--- src/rtl/uart_rx_param.sv ---
// uart_rx_param: parametrised UART receiver with synchroniser, glitch rejection, parity/framing flags and break handling
module uart_rx_param #(
    parameter int BITDUR     = 1736,
    parameter int DATABITS   = 8,
    parameter int PARITY     = 0,
    parameter int STOPBITS   = 1,
    parameter int SYNCSTAGES = 2
) (
    input  logic                clk,
    input  logic                reset,
    input  logic                in,
    output logic [DATABITS-1:0] data,
    output logic                ready,
    output logic                parityErr,
    output logic                frameErr,
    output logic                busy
);
    localparam int CW = $clog2(BITDUR);
    localparam int IW = $clog2(DATABITS + 1);
    typedef enum logic [2:0] {IDLE, START, DATA, PAR, STOP, BRK} state_t;
    state_t state, state_n;
    logic [SYNCSTAGES-1:0] sync;
    logic sync_in, mid;
    logic [CW-1:0] ctr, ctr_n;
    logic [IW-1:0] idx, idx_n;
    logic [DATABITS-1:0] shift, shift_n, data_n;
    logic par_bit, par_n, ferr, ferr_n, ready_n, pe_n, fe_n;
    assign sync_in = sync[SYNCSTAGES-1];
    assign mid = ctr == CW'(BITDUR - 1);
    assign busy = state != IDLE;
    always_ff @(posedge clk) begin
        if (reset) begin
            sync      <= '1;
            state     <= IDLE;
            ctr       <= '0;
            idx       <= '0;
            shift     <= '0;
            par_bit   <= 1'b0;
            ferr      <= 1'b0;
            data      <= '0;
            ready     <= 1'b0;
            parityErr <= 1'b0;
            frameErr  <= 1'b0;
        end else begin
            sync      <= {sync[SYNCSTAGES-2:0], in};
            state     <= state_n;
            ctr       <= ctr_n;
            idx       <= idx_n;
            shift     <= shift_n;
            par_bit   <= par_n;
            ferr      <= ferr_n;
            data      <= data_n;
            ready     <= ready_n;
            parityErr <= pe_n;
            frameErr  <= fe_n;
        end
    end
    always_comb begin
        state_n = state;
        ctr_n   = mid ? '0 : ctr + CW'(1);
        idx_n   = idx;
        shift_n = shift;
        par_n   = par_bit;
        ferr_n  = ferr;
        data_n  = data;
        pe_n    = parityErr;
        fe_n    = frameErr;
        ready_n = 1'b0;
        case (state)
            IDLE: begin
                ctr_n   = sync_in ? '0 : CW'(1);
                state_n = sync_in ? IDLE : START;
            end
            START: begin
                if (sync_in) begin
                    state_n = IDLE;
                    ctr_n   = '0;
                end else if (ctr == CW'(BITDUR / 2 - 1)) begin
                    state_n = DATA;
                    ctr_n   = '0;
                    idx_n   = '0;
                    ferr_n  = 1'b0;
                end
            end
            DATA: if (mid) begin
                shift_n = {sync_in, shift[DATABITS-1:1]};
                idx_n   = idx == IW'(DATABITS - 1) ? '0 : idx + IW'(1);
                state_n = idx != IW'(DATABITS - 1) ? DATA : (PARITY != 0 ? PAR : STOP);
            end
            PAR: if (mid) begin
                par_n   = sync_in;
                state_n = STOP;
            end
            STOP: if (mid) begin
                ferr_n = ferr | ~sync_in;
                idx_n  = idx + IW'(1);
                if (idx == IW'(STOPBITS - 1)) begin
                    idx_n   = '0;
                    data_n  = shift;
                    pe_n    = PARITY == 0 ? 1'b0 : (PARITY == 1 ? (^shift) ^ par_bit : ~((^shift) ^ par_bit));
                    fe_n    = ferr | ~sync_in;
                    ready_n = 1'b1;
                    state_n = sync_in ? IDLE : BRK;
                end
            end
            BRK: begin
                ctr_n   = '0;
                state_n = sync_in ? IDLE : BRK;
            end
            default: state_n = IDLE;
        endcase
    end
endmodule
--- config.mk ---
export PLATFORM = ihp-sg13g2
export DESIGN_NAME = uart_rx_param
export DESIGN_NICKNAME = d
export VERILOG_FILES = /design/src/rtl/uart_rx_param.sv
export SDC_FILE = /design/constraint.sdc
export NUM_CORES = 1
export LEC_CHECK = 0
export BUFFER_PORTS_ARGS = -buffer_cell sg13g2_buf_1
export CAP_MARGIN = 20
export CORE_ASPECT_RATIO = 1.75
export CORE_MARGIN = 22
export CORE_UTILIZATION = 50
export CTS_CLUSTER_DIAMETER = 150
export DETAILED_ROUTE_END_ITERATION = 12
export PLACE_DENSITY = 0.7
export SYNTH_ARGS = -nofsm -noshare
export SYNTH_HDL_FRONTEND = slang
export SYNTH_SLANG_ARGS = --single-unit
--- constraint.sdc ---
create_clock -name clk -period 1.83 [get_ports clk]
set_input_delay 0 -clock clk [delete_from_list [all_inputs] [get_ports clk]]
set_output_delay 0 -clock clk [all_outputs]
set_load 0.01 [all_outputs]
After elaboration in Yosys (flattened, before gate mapping)
Cells that the tools add are included.
Widths: inputs -> output; s select.

cells by class
  multipliers = 0
  shift operators = 0
  bitwise logic cells = 4
  div/mod/pow operators = 0
  eq/ne operators = 16
  reduce and logical (&&, ||, !) cells = 11
  $add $sub $neg = 2
  magnitude comparators = 0
  multiplexer cells = 27

operators by type and width
  cell                   count
  $mux 11                3
  $pmux 11 s3            1
  $mux 3                 8
  $mux 4                 6
  $pmux 3 s6             1
  $ne 2x2->1 const B     6
  $pmux 4 s3             1
  $add 11x1->11 const B  1
  $eq 11x10->1 const B   1
  $eq 11x11->1 const B   1
  $reduce_and 5->1       2
  $eq 3x2->1 const B     2
  $eq 3x3->1 const B     2
  $mux 1                 6
  $reduce_bool 3->1      2
  $add 4x1->4 const B    1
  $eq 4x3->1 const B     1
  $logic_not 4->1        1
  $ne 4x3->1 const B     1
  $reduce_and 4->1       1
  $eq 3x1->1 const B     1
  $logic_not 3->1        1
  $ne 3x3->1 const B     1
  $not 1->1              3
  6 further kinds        6

word-level totals
  bits in writable memories = 0
  memories kept = 0
  word-level logic and storage cells = 69
  input port bits = 3
  register bits = 39
  bits in latches = 0
  memory bits (read-only) = 0

Depth between registers and ports, before layout
Gate-level depths: netlist (run 1).

  word-level depth = 5
  gate-level depth with buffers = 7

Worst setup path after synthesis (run 1)
No wires, ideal clock.

  path kind = reg-to-reg
  start point = reg ctr[9]
  end point = reg shift[1]
  period minus slack after synthesis = 1.114 ns
  stages on the path, launching flop included = 8
  setup time = 0.125 ns
  arrival time = 0.989 ns
  buffers on the path = 2
  slack = 0.716 ns
  cells stage by stage = dfrbpq_1 -> and2_1 -> and4_1 -> buf_8 -> nand4_1 -> buf_4 -> mux2_1 -> nor2b_1

on the way
  word-level cells in the longest chain between the ends = 2

RTL lines
  element                            RTL line  text
  from (decl)                        24        logic [CW-1:0] ctr, ctr_n;
  from (signal assigned)             47        ctr <= ctr_n;
  $eq 11x11->1                       29        assign mid = ctr == CW'(BITDUR - 1);
  $reduce_and 2->1 (no source line)  --
  to (signal assigned)               49        shift <= shift_n;
  to (decl)                          26        logic [DATABITS-1:0] shift, shift_n, data_n;

Every way passes these cells.
A chain may end at the register's enable or synchronous reset.

Worst setup path in the final report (run 1)
  start point = reg ctr[7]
  end point = reg shift[5]

Same word-level chain as after synthesis.

==> results.rst, run 1 <==
.. list-table::
   :header-rows: 1

   * - Metric
     - Value
   * - H-tree levels
     - 3
   * - Clock Skews
     - roughly 0.0029 ns
   * - Die boundary width
     - ~110 um
   * - Tap cell count
     - 0
   * - Maximum count of clock buffers along a single path
     - 2
   * - Hold violation count in the final report
     - 0
   * - Cell area after synthesis
     - 0.00379 mm2
   * - Routability congestion estimate from global placement
     - just under 0.5
   * - Final cell area excluding filler cells
     - 0.00427 mm2
   * - Avg Cell Area, Syn
     - roughly 16 um2
   * - Top cells by area, synth
     - dfrbpq_1 50%, nand2_1 5.7%, mux2_1 4.8%, nor2b_1 4.1%, nor2_1 4.0%
   * - Hold-fix buffers at CTS
     - 1
   * - Slowest library cell on the worst path
     - dfrbpq_1
   * - Number of DRC violations after detailed-routing iteration 0
     - approximately 110
   * - Die area
     - 0.0175 mm2
   * - # IOs
     - 15
   * - Pin count of the biggest net entering global routing
     - 9
   * - Skew-Pair Late Insertion Delay
     - ~0.23 ns
   * - Shortest period the worst path allows
     - roughly 1.3 ns
   * - Final setup slack of the worst path
     - between 0.5 and 0.6 ns
   * - Critical Path Fanout Max
     - 8
   * - CP Capture Type
     - register
   * - Unique masters post-synth
     - 31
   * - Total of buffers placed on input and output ports
     - 13
   * - CTS buffer count
     - 9
   * - Number of nets in the layout
     - 296
   * - CTS clock-pin slew for the worst setup and hold paths
     - approximately 0.04 ns
   * - Critical path data arrival time
     - between 1 and 1.5 ns
   * - Vias per std cell
     - ~5.7
   * - Ratio of total power to cell area
     - 371 mW/mm2
   * - CP Launch Type
     - register
   * - Wire length of the first global-routing pass
     - 9.81 mm
   * - Crit path cell chain
     - and2_1 > and4_1 > nand4_1 > buf_1 > mux2_1 > nor2b_1
   * - DRT antenna net count
     - 0
   * - CP required
     - just under 2 ns
   * - Fmax
     - 0.760 GHz
   * - Worst hold-check path type
     - input pin to register
   * - Max stage delay on crit path
     - approximately 0.24 ns
   * - Unrepaired setup endpoints after global routing
     - false
   * - Antenna violations before repair
     - 0
   * - Via count of the first global-routing pass
     - ~1600
   * - Clock tree from TritonCTS
     - done
   * - Worst Path Class, Setup
     - register to register
   * - Post-DR wirelength/cell
     - between 20 and 25 um
   * - Overall routed net length
     - 6.10 mm
   * - Post-route DRC violation count
     - 0
   * - Sequential Power Share
     - 0.735
   * - Root Buffer Master
     - buf_4
   * - Share of synthesized area occupied by flip-flops and latches
     - 0.504
   * - Layout overhead on the synthesized area
     - 12.5%
   * - Outcome
     - complete, no violations
   * - Cell internal power dissipation
     - roughly 1400 uW
   * - Worst hold margin
     - around 0.081 ns
   * - Pre-CTS setup slack
     - 0.501 ns
   * - Number of gates given a new drive strength after cts
     - 0
   * - TritonRoute pass-1 iters
     - 4
   * - Tot GR Track Use
     - 0.0524
   * - Aggregate global routing overflow
     - 0
   * - Synthesized netlist cell count
     - between 200 and 250
   * - Final setup vio count
     - 0
   * - Worst relative slew slack
     - 0.890
   * - Maximum capacitance violations
     - 0
   * - Clock network power share
     - 0.228
   * - Buffer and inverter count on the worst path
     - 1
   * - Net switching fraction of the power
     - 0.142
   * - Fraction of final layout cells sized beyond drive strength 1
     - 0.0411
   * - Placed wire-length estimate after detailed placement
     - approximately 4.9 mm
   * - Main flop type after synthesis
     - dfrbpq_1
   * - Setup_tns
     - 0 ns
   * - Switching power summed over all nets
     - approximately 230 uW
   * - Vias after detailed routing
     - about 1700
   * - Crit path max-delay family
     - simple AND/OR/NAND/NOR gates
   * - Clock sinks
     - 39
   * - Max-fanout violation count
     - 0
   * - Starting utilization of the core area
     - 0.509
   * - Number of antenna diodes
     - 0
   * - Number of warnings reported in the yosys synthesis log
     - 1
   * - Layout filler cell count
     - between 400 and 500
   * - Cell accounting for the most synthesized area
     - dfrbpq_1
   * - Leak
     - 0.213 uW
   * - Final core utilization
     - 0.572
   * - Count of standard-cell rows
     - 30
   * - Post-CTS setup buffers
     - 0
   * - Worst Max-Slew Pin Slew
     - 0.276 ns
   * - Share of total power in combinational logic
     - 0.037
   * - Post-synth top area share
     - 0.504
   * - Number of pins exceeding their max-slew limit in the final report
     - 0
   * - Number of register bits inferred by synthesis
     - 39
   * - DIE HEIGHT
     - 159 um
   * - Area inside the core boundary
     - approximately 0.0075 mm2
   * - Fraction of the cycle the final worst path needs
     - 0.719
   * - Placed Instance Area
     - slightly above 0.004 mm2
   * - Maximum VDD drop
     - ~0.0040 V
==> cell usage after synthesis, types with 6 or more instances <==
master    instances
nor2_1           21
o21ai_1          13
inv_1             6
mux2_1           10
nor2b_1          17
a21oi_1          11
buf_1             6
xnor2_1           6
nor3_1            9
dfrbpq_1         39
nand2_1          30
and2_1           11
==> tightest hold or removal path, cell delays in order <==
cell and delay (ns):
buf_1 0.11, nand2b_1 0.10, a22oi_1 0.06
==> stage by stage <==
step                      instances  total power (uW)
after CTS                       292              1600
final                           292              1580
after global routing            292              1640
after global placement          281              1230
after detailed placement        281              1230
after floorplan                 268              1220
==> final timing paths <==
| kind | cells after the start | slack (ns) | end | from |
|---|---|---|---|---|
| max | 6 | 0.51 | shift[5] | ctr[7] |
| min | 3 | 0.08 | state[2] | reset |
| max reg2reg | 6 | 0.51 | shift[5] | ctr[7] |
| min reg2reg | 1 | 0.29 | sync[1] | sync[0] |
==> cell families (layout without fill, tap and decap cells) <==
family | after synthesis | after routing | share of synthesized area
muxes | 10 | 10 | 0.0478
DFF | 39 | 39 | 0.504
buffers and inverters | 18 | 42 | 0.0450
and+or+nand+nor | 122 | 122 | 0.288
AOI/OAI and AO/OA | 28 | 28 | 0.0698
xor gates and xnor gates | 11 | 11 | 0.0421
other | 2 | 40 | 0.00383
==> power by group through the flow <==
stage               combinational (uW)  sequential, uW  clock (uW)
finish                            58.6            1160         361
global route                      66.6            1160         409
CTS                               57.6            1160         376
detailed placement                56.1            1180           0
global placement                  55.9            1180           0
floorplan                         44.2            1170           0
==> cells in the final DEF, fill, tap and decap left out, drive strengths merged, types with 5 or more instances in the layout <==
| cell type | instances |
|---|---|
| dfrbpq | 39 |
| tiehi | 39 |
| buf | 34 |
| nand2 | 30 |
| nor2 | 22 |
| nor2b | 17 |
| o21ai | 13 |
| and2 | 11 |
| a21oi | 11 |
| mux2 | 10 |
| nor3 | 9 |
| inv | 7 |
| xnor2 | 6 |
| nand2b | 5 |
| nand4 | 5 |
| xor2 | 5 |
| nand3 | 5 |
==> metal layers <==
| metal | vias to the layer above | part of all wire | global-route usage | routed length (um) |
|---|---|---|---|---|
| Metal5 | - | 0 | 0 | 0 |
| Metal4 | 0 | 0.053 | 0 | 322 |
| Metal3 | 46 | 0.34 | 0.0609 | 2070 |
| Metal2 | 730 | 0.61 | 0.162 | 3700 |
| Metal1 | 892 | - | - | - |
==> area by class of cell <==
cell class | count | area, um2 | share of cell area
timing repair buffer | 26 | 200 | 0.0468
sequential | 39 | 1910 | 0.448
clock inverter | 1 | 5.44 | 0.00128
inverter | 6 | 32.7 | 0.00765
tie | 40 | 290 | 0.0680
clock buffer | 9 | 131 | 0.0306
multi-input combinational | 171 | 1700 | 0.398
==> state kept, by name, summed over array words and instances, names as in the netlist <==
| name | flops |
|---|---|
| ctr | 11 |
| data | 8 |
| shift | 8 |
| idx | 4 |
| state | 3 |
| sync | 2 |
| ferr | 1 |
| frameErr | 1 |
| ready | 1 |
No activity file was read; power rests on OpenSTA's default activity.
==> inputs of run 2 (changes only) <==
- PLACE_DENSITY: 0.7 -> 0.73
- clock period: 1.83 -> 1.1 ns (I/O delays scaled with it)
==> run 2 against run 1 <==
Compared with the run above: the flow now finishes with violations (setup timing); via count increased by 9.7%; clock power increased by 91%; hold slack improved by 0.050 ns; clock-buffer cell count increased by 6; sequential cell count unchanged; fmax increased by 14%; wire length increased by 12%; power increased by 74%; cell count increased by 18%.
==> results.rst, run 2 (synthesis gave the netlist of run 1 again) <==
.. list-table::
   :header-rows: 1

   * - Metric
     - Value
   * - Count of standard-cell rows
     - 30 (unchanged)
   * - Critical R2R Capture
     - data[7]
   * - Layout overhead on the synthesized area
     - 26.6%
   * - Clock tree from TritonCTS
     - done
   * - Clock Skews
     - 0.00922 ns (+0.00629 ns)
   * - Number of antenna diodes
     - 0 (unchanged)
   * - Share of total power in combinational logic
     - 0.048 (+0.011)
   * - Wire length of the first global-routing pass
     - 10.8 mm (+9.8%)
   * - Final setup vio count
     - 20 (+20)
   * - Number of pins exceeding their max-slew limit in the final report
     - 0 (unchanged)
   * - Number of nets in the layout
     - 342 (+16%)
   * - Outcome
     - finished, violations left
   * - Wire length on Metal4
     - 349 um (+8.4%)
   * - Net switching fraction of the power
     - 0.151 (+0.00821)
   * - Worst Path Class, Setup
     - register to register
   * - Registers with the most flip-flops
     - ctr x11, data x8, shift x8
   * - Hold_sp
     - reset
   * - Clock network power share
     - 0.251 (+0.023)
   * - Total of buffers placed on input and output ports
     - 13 (unchanged)
   * - Root Buffer Master
     - buf_4
   * - Worst Max-Slew Pin Slew
     - 0.197 ns (-0.0788 ns)
   * - Critical R2R Launch
     - ctr[6]
   * - Antenna violations before repair
     - 0 (unchanged)
   * - Final cell area excluding filler cells
     - 0.00480 mm2 (+13%)
   * - Length of routed wiring on Metal2
     - 4.29 mm (+16%)
   * - Hold worst-path end
     - shift[1]
   * - Setup_tns
     - -0.506 ns (-0.506 ns)
   * - Most common library cell in the layout ignoring fill and taps
     - buf_1
   * - CP Launch Type
     - register
   * - Routability congestion estimate from global placement
     - 0.485 (-0.37%)
   * - Post-DR wirelength/cell
     - 19.9 um (-4.7%)
   * - Overall routed net length
     - 6.84 mm (+12%)
   * - Biggest register
     - ctr
   * - Switching power summed over all nets
     - 415 uW (+84%)
   * - CTS clock-pin slew for the worst setup and hold paths
     - 0.05 ns (about the same)
   * - Max-fanout violation count
     - 0 (unchanged)
   * - Metal3 wire length
     - 2.21 mm (+6.5%)
   * - Worst hold-check path type
     - input pin to register
   * - Topmost layer with routed signal wires
     - Metal4
   * - Final instance count without filler cells
     - 344 (+18%)
   * - Hold violation count in the final report
     - 0 (unchanged)
   * - Maximum VDD drop
     - 0.00686 V (+71%)
   * - Placed Instance Area
     - 0.00449 mm2 (+9.1%)
   * - Die boundary width
     - 110 um (unchanged)
   * - Starting utilization of the core area
     - 0.509 (unchanged)
   * - Vias per std cell
     - 5.32 (-6.9%)
   * - Fmax
     - 0.868 GHz (+14%)
   * - Tot GR Track Use
     - 0.0574 (+0.00500)
   * - Tap cell count
     - 0 (unchanged)
   * - Cell internal power dissipation
     - 2340 uW (+72%)
   * - Clock sinks
     - 39 (unchanged)
   * - Die area
     - 0.0175 mm2 (unchanged)
   * - Number of stages on the worst hold path
     - 3 (unchanged)
   * - Unrepaired setup endpoints after global routing
     - true
   * - CP Capture Type
     - register
   * - Number of DRC violations after detailed-routing iteration 0
     - 139 (+22%)
   * - R2R Setup Slk
     - -0.05 ns (-0.57 ns)
   * - Violated checks
     - setup timing
   * - Total placed cells including tap cells
     - 323 (+15%)
   * - Via count of the first global-routing pass
     - 1762 (+11%)
   * - Critical path data arrival time
     - 1.26 ns (-0.16 ns)
   * - Aggregate global routing overflow
     - 0 (unchanged)
   * - FF-to-FF path depth
     - 7 (+1)
   * - Fraction of final layout cells sized beyond drive strength 1
     - 0.145 (+0.104)
   * - Area inside the core boundary
     - 0.00746 mm2 (unchanged)
   * - Flip-flop count of the largest register after layout
     - 11 (unchanged)
   * - Maximum count of clock buffers along a single path
     - 2 (unchanged)
   * - Post-route DRC violation count
     - 0 (unchanged)
   * - CTS buffer count
     - 9 (unchanged)
   * - DIE HEIGHT
     - 159 um (unchanged)
   * - Final core utilization
     - 0.644 (+0.0720)
   * - Ratio of total power to cell area
     - 573 mW/mm2 (+55%)
   * - Vias after detailed routing
     - 1830 (+9.7%)
   * - Most used cells in the layout excluding fill and tap cells
     - 64 x buf_1, 39 x tiehi, 31 x dfrbpq_1, 21 x nand2_1, 20 x nor2_1
   * - TritonRoute pass-1 iters
     - 4 (unchanged)
   * - Sequential Power Share
     - 0.701 (-0.034)
   * - Leak
     - 0.183 uW (-14%)
   * - Placed wire-length estimate after detailed placement
     - 5.37 mm (+8.9%)
   * - Worst relative slew slack
     - 0.921 (+0.0314)
   * - # IOs
     - 15 (unchanged)
   * - Pin count of the biggest net entering global routing
     - 9 (unchanged)
   * - Maximum capacitance violations
     - 0 (unchanged)
   * - DRT antenna net count
     - 0 (unchanged)
   * - Skew-Pair Late Insertion Delay
     - 0.23 ns (about the same)
   * - Final setup slack of the worst path
     - -0.0524 ns (-0.566 ns)
   * - Fraction of the cycle the final worst path needs
     - 1.05 (+0.328)
   * - Critical Path Fanout Max
     - 7 (-1)
   * - Shortest period the worst path allows
     - 1.15 ns (-0.164 ns)
   * - CP required
     - 1.20 ns (-0.73 ns)
   * - H-tree levels
     - 3 (unchanged)
-- run 2: cell count changes in the layout (fill, tap and decap cells not counted), moves of 2 or more --
cell | before | now
nand2_2 | 0 | 9
buf_2 | 1 | 8
buf_8 | 0 | 2
nor3_1 | 9 | 7
dfrbpq_1 | 39 | 31
nand2_1 | 30 | 21
nor3_2 | 0 | 2
buf_4 | 9 | 12
a21oi_2 | 0 | 2
dfrbpq_2 | 0 | 8
buf_1 | 24 | 64
a21oi_1 | 11 | 9
-- run 2: how the worst max path moves through the flow --
stage	startpoint	end
floorplan	ctr[9]	shift[1]
global placement	ctr[1]	data[6]
detailed placement	ctr[1]	state[1]
CTS	ctr[6]	data[3]
global route	ctr[6]	data[2]
finish	ctr[6]	data[7]
-- run 2: power by group through the flow --
stage               logic [uW]  registers [uW]  clock network [uW]
finish                     133            1930                 690
floorplan                 73.5            1950                   0
detailed placement         122            1950                   0
global route               147            1930                 775
CTS                        126            1930                 713
global placement           121            1950                   0
-- run 2: metal layers --
metal | up-vias | GRT usage
Metal1 | 986 | -
Metal2 | 791 | 0.173
Metal3 | 53 | 0.0669
Metal4 | 0 | 0.00493
Metal5 | - | 0
-- run 2: through the flow --
step	setup slack [ns]	total power (uW)	hold WS [ns]
6_report	-0.0524	2750	0.131
5_1_grt	-0.106	2850	0.106
4_1_cts	-0.0435	2770	0.0905
3_5_place_dp	-0.0651	2080	0.172
3_3_place_gp	-0.0612	2070	0.166
2_1_floorplan	0.00846	2030	0.105
-- run 2: timing repair --
item / in CTS / in global routing
pin swaps: 8 / 16
endpoints found under the hold margin: 1 / 0
setup buffers: 3 / 2
endpoints found under the setup margin: 22 / 31
hold buffers: 1 / 0
gates resized for setup: 8 / 17
-- run 2: layout make-up --
class	count	area (um2)
clock inverter	1	5.44
tie	40	290
inverter	6	32.7
clock buffer	15	174
multi-input combinational	171	1780
fill	403	2650
sequential	39	1930
timing repair buffer	72	601
-- run 2: critical path, stage by stage (launching register included) --
cell and delay, ns:
dfrbpq_1 0.19, nor2b_2 0.10, and4_2 0.22, buf_1 0.08, and4_1 0.20, buf_8 0.10, nand2_1 0.06, a21oi_2 0.07
==> inputs of run 3 (changes only) <==
--- a/config.mk
+++ b/config.mk
@@ -15,2 +15,3 @@
 export PLACE_DENSITY = 0.73
+export SLEW_MARGIN = 25
 export SYNTH_ARGS = -nofsm -noshare
==> constraint.sdc (replaced) <==
create_clock -name clk -period 0.99 [get_ports clk]
set_input_delay 0 -clock clk [delete_from_list [all_inputs] [get_ports clk]]
set_output_delay 0 -clock clk [all_outputs]
set_load 0.005 [all_outputs]
==> run 3 against run 2 <==
Compared with the run above: largest power group unchanged; critical path depth unchanged; cell count increased by 4.9%; clock power rose by 12%; sequential cell count did not move; wire length up 1.1%; register-to-register slack lost 0.07 ns; the run still ends with setup timing unresolved; hold slack better by 0.16 ns; combinational power grew 17%; via count increased by 2.1%; clock skew is 0.00067 ns lower.
==> results.rst, run 3 (synthesis gave the netlist of run 1 again) <==
.. list-table::
   :header-rows: 1

   * - Metric
     - Value
   * - Total placed cells including tap cells
     - 341 (+5.6%)
   * - Max-fanout violation count
     - 0 (unchanged)
   * - Number of DRC violations after detailed-routing iteration 0
     - 107 (-23%)
   * - Total of buffers placed on input and output ports
     - 13 (unchanged)
   * - Buffer and inverter count on the worst path
     - 3 (+1)
   * - CP required
     - 1.09 ns (-0.11 ns)
   * - Clock tree from TritonCTS
     - done
   * - Die area
     - 0.0175 mm2 (unchanged)
   * - R2R Setup Slk
     - -0.12 ns (-0.07 ns)
   * - Unrepaired setup endpoints after global routing
     - true
   * - Count of standard-cell rows
     - 30 (unchanged)
   * - Antenna violations before repair
     - 0 (unchanged)
   * - Most common library cell in the layout ignoring fill and taps
     - buf_1
   * - CTS clock-pin slew for the worst setup and hold paths
     - 0.04 ns (about the same)
   * - Final instance count without filler cells
     - 361 (+4.9%)
   * - Final setup slack of the worst path
     - -0.121 ns (-0.0688 ns)
   * - Die boundary width
     - 110 um (unchanged)
   * - Ratio of total power to cell area
     - 605 mW/mm2 (+5.5%)
   * - Area inside the core boundary
     - 0.00746 mm2 (unchanged)
   * - Number of pins exceeding their max-slew limit in the final report
     - 0 (unchanged)
   * - Max stage delay on crit path
     - 0.20 ns (-0.02 ns)
   * - Skew-Pair Late Insertion Delay
     - 0.23 ns (about the same)
   * - DRT antenna net count
     - 0 (unchanged)
   * - Violated checks
     - setup timing
   * - Critical path data arrival time
     - 1.22 ns (-0.04 ns)
   * - Registers with the most flip-flops
     - ctr x11, data x8, shift x8
   * - CTS buffer count
     - 9 (unchanged)
   * - Wire length on Metal4
     - 371 um (+6.3%)
   * - Aggregate global routing overflow
     - 0 (unchanged)
   * - Via count of the first global-routing pass
     - 1836 (+4.2%)
   * - Tap cell count
     - 0 (unchanged)
   * - Worst Max-Slew Pin Slew
     - 0.220 ns (+0.0230 ns)
   * - Wire length of the first global-routing pass
     - 11.3 mm (+5.1%)
   * - CP Launch Type
     - register
   * - Length of routed wiring on Metal2
     - 4.36 mm (+1.7%)
   * - Vias after detailed routing
     - 1868 (+2.1%)
   * - Flip-flop count of the largest register after layout
     - 11 (unchanged)
   * - Root Buffer Master
     - buf_4
   * - Critical Path Fanout Max
     - 8 (+1)
   * - Fraction of the cycle the final worst path needs
     - 1.12 (+0.0748)
   * - Worst hold-check path type
     - input pin to register
   * - Number of nets in the layout
     - 359 (+5.0%)
   * - Shortest period the worst path allows
     - 1.11 ns (-0.0412 ns)
   * - Placed Instance Area
     - 0.00462 mm2 (+2.9%)
   * - Outcome
     - finished, violations left
   * - Routability congestion estimate from global placement
     - 0.485 (about the same)
   * - # IOs
     - 15 (unchanged)
   * - Starting utilization of the core area
     - 0.509 (unchanged)
   * - Post-route DRC violation count
     - 0 (unchanged)
   * - CP Capture Type
     - register
   * - Tot GR Track Use
     - 0.0600 (+0.00259)
   * - Placed wire-length estimate after detailed placement
     - 5.35 mm (-0.30%)
   * - Clock sinks
     - 39 (unchanged)
   * - Number of antenna diodes
     - 0 (unchanged)
   * - Layout filler cell count
     - 387 (-4.0%)
   * - Crit path max-delay family
     - simple AND/OR/NAND/NOR gates
   * - Fmax
     - 0.900 GHz (+3.7%)
   * - Pin count of the biggest net entering global routing
     - 9 (unchanged)
   * - Vias per std cell
     - 5.17 (-2.7%)
   * - Post-DR wirelength/cell
     - 19.2 um (-3.6%)
   * - Slowest library cell on the worst path
     - dfrbpq_2
   * - Clock Skews
     - 0.00855 ns (-0.000673 ns)
   * - Worst Path Class, Setup
     - register to register
   * - Final setup vio count
     - 33 (+65%)
   * - Leak
     - 0.172 uW (-6.3%)
   * - TritonRoute pass-1 iters
     - 4 (unchanged)
   * - Worst relative slew slack
     - 0.912 (-0.00919)
   * - H-tree levels
     - 3 (unchanged)
   * - Metal3 wire length
     - 2.19 mm (-0.77%)
   * - Layout overhead on the synthesized area
     - 33.9%
   * - Maximum capacitance violations
     - 0 (unchanged)
   * - Crit path cell chain
     - and3_2 > buf_2 > buf_8 > nand4_1 > buf_4 > mux2_1 > nor2b_1
   * - Maximum count of clock buffers along a single path
     - 2 (unchanged)
   * - Overall routed net length
     - 6.92 mm (+1.1%)
   * - Hold violation count in the final report
     - 0 (unchanged)
   * - Final cell area excluding filler cells
     - 0.00508 mm2 (+5.7%)
   * - Biggest register
     - ctr
   * - Fraction of final layout cells sized beyond drive strength 1
     - 0.230 (+0.0846)
   * - Maximum VDD drop
     - 0.00780 V (+14%)
   * - DIE HEIGHT
     - 159 um (unchanged)
   * - Most used cells in the layout excluding fill and tap cells
     - 69 x buf_1, 39 x tiehi, 31 x dfrbpq_1, 19 x nand2_2, 17 x nor2b_1
==> run 3: area by class of cell <==
cell class	count	area [um2]	area share
clock buffer	15	174	0.0343
multi-input combinational	171	1860	0.367
clock inverter	1	5.44	0.00107
sequential	39	1930	0.379
inverter	6	32.7	0.00643
timing repair buffer	89	787	0.155
tie	40	290	0.0572
==> run 3: where the power goes <==
| group | internal, uW | switching (uW) | total, uW |
|---|---|---|---|
| Sequential | 2140 | 7.42 | 2150 |
| Clock | 404 | 367 | 771 |
| Combinational | 64.5 | 91.0 | 156 |
| Total | 2610 | 465 | 3070 |
==> run 3: metal layers <==
layer   vias up  global-route usage  share of wire
Metal1     1031                   -              -
Metal5        -                   0              0
Metal3       54              0.0677           0.32
Metal2      783               0.188           0.63
Metal4        0                   0          0.054
==> run 3: stage by stage <==
stage | setup TNS [ns] | setup slack, ns | util | hold WS, ns | power [uW]
3_3_place_gp | -2.51 | -0.118 | 0.619 | 0.167 | 2310
5_1_grt | -4.83 | -0.192 | 0.681 | 0.283 | 3180
6_report | -2.86 | -0.121 | 0.681 | 0.292 | 3070
4_1_cts | -2.76 | -0.128 | 0.667 | 0.278 | 3090
3_5_place_dp | -2.73 | -0.115 | 0.619 | 0.169 | 2310
2_1_floorplan | -1.11 | -0.101 | - | 0.105 | 2250
==> run 3: worst reg2reg max path, delay by kind of cell, from the launching register on <==
| kind | cells | stage delay (ns) |
|---|---|---|
| muxes | 1 | 0.14 |
| DFF | 1 | 0.20 |
| and+or+nand+nor | 3 | 0.36 |
| buffers and inverters | 3 | 0.30 |
==> run 3: final timing paths <==
kind	cells past startpoint	end	start
hold / removal	3	sync[0]	in
setup / recovery	7	shift[7]	ctr[0]
hold reg to reg	1	sync[1]	sync[0]
setup reg to reg	7	shift[7]	ctr[0]
==> run 3: what timing repair did <==
| action | in CTS | in global routing |
|---|---|---|
| endpoints found under the hold margin | 2 | 0 |
| hold buffers | 2 | 0 |
| setup buffers | 2 | 1 |
| endpoints found under the setup margin | 36 | 36 |
| resized for setup | 30 | 25 |
| pin swaps | 23 | 15 |
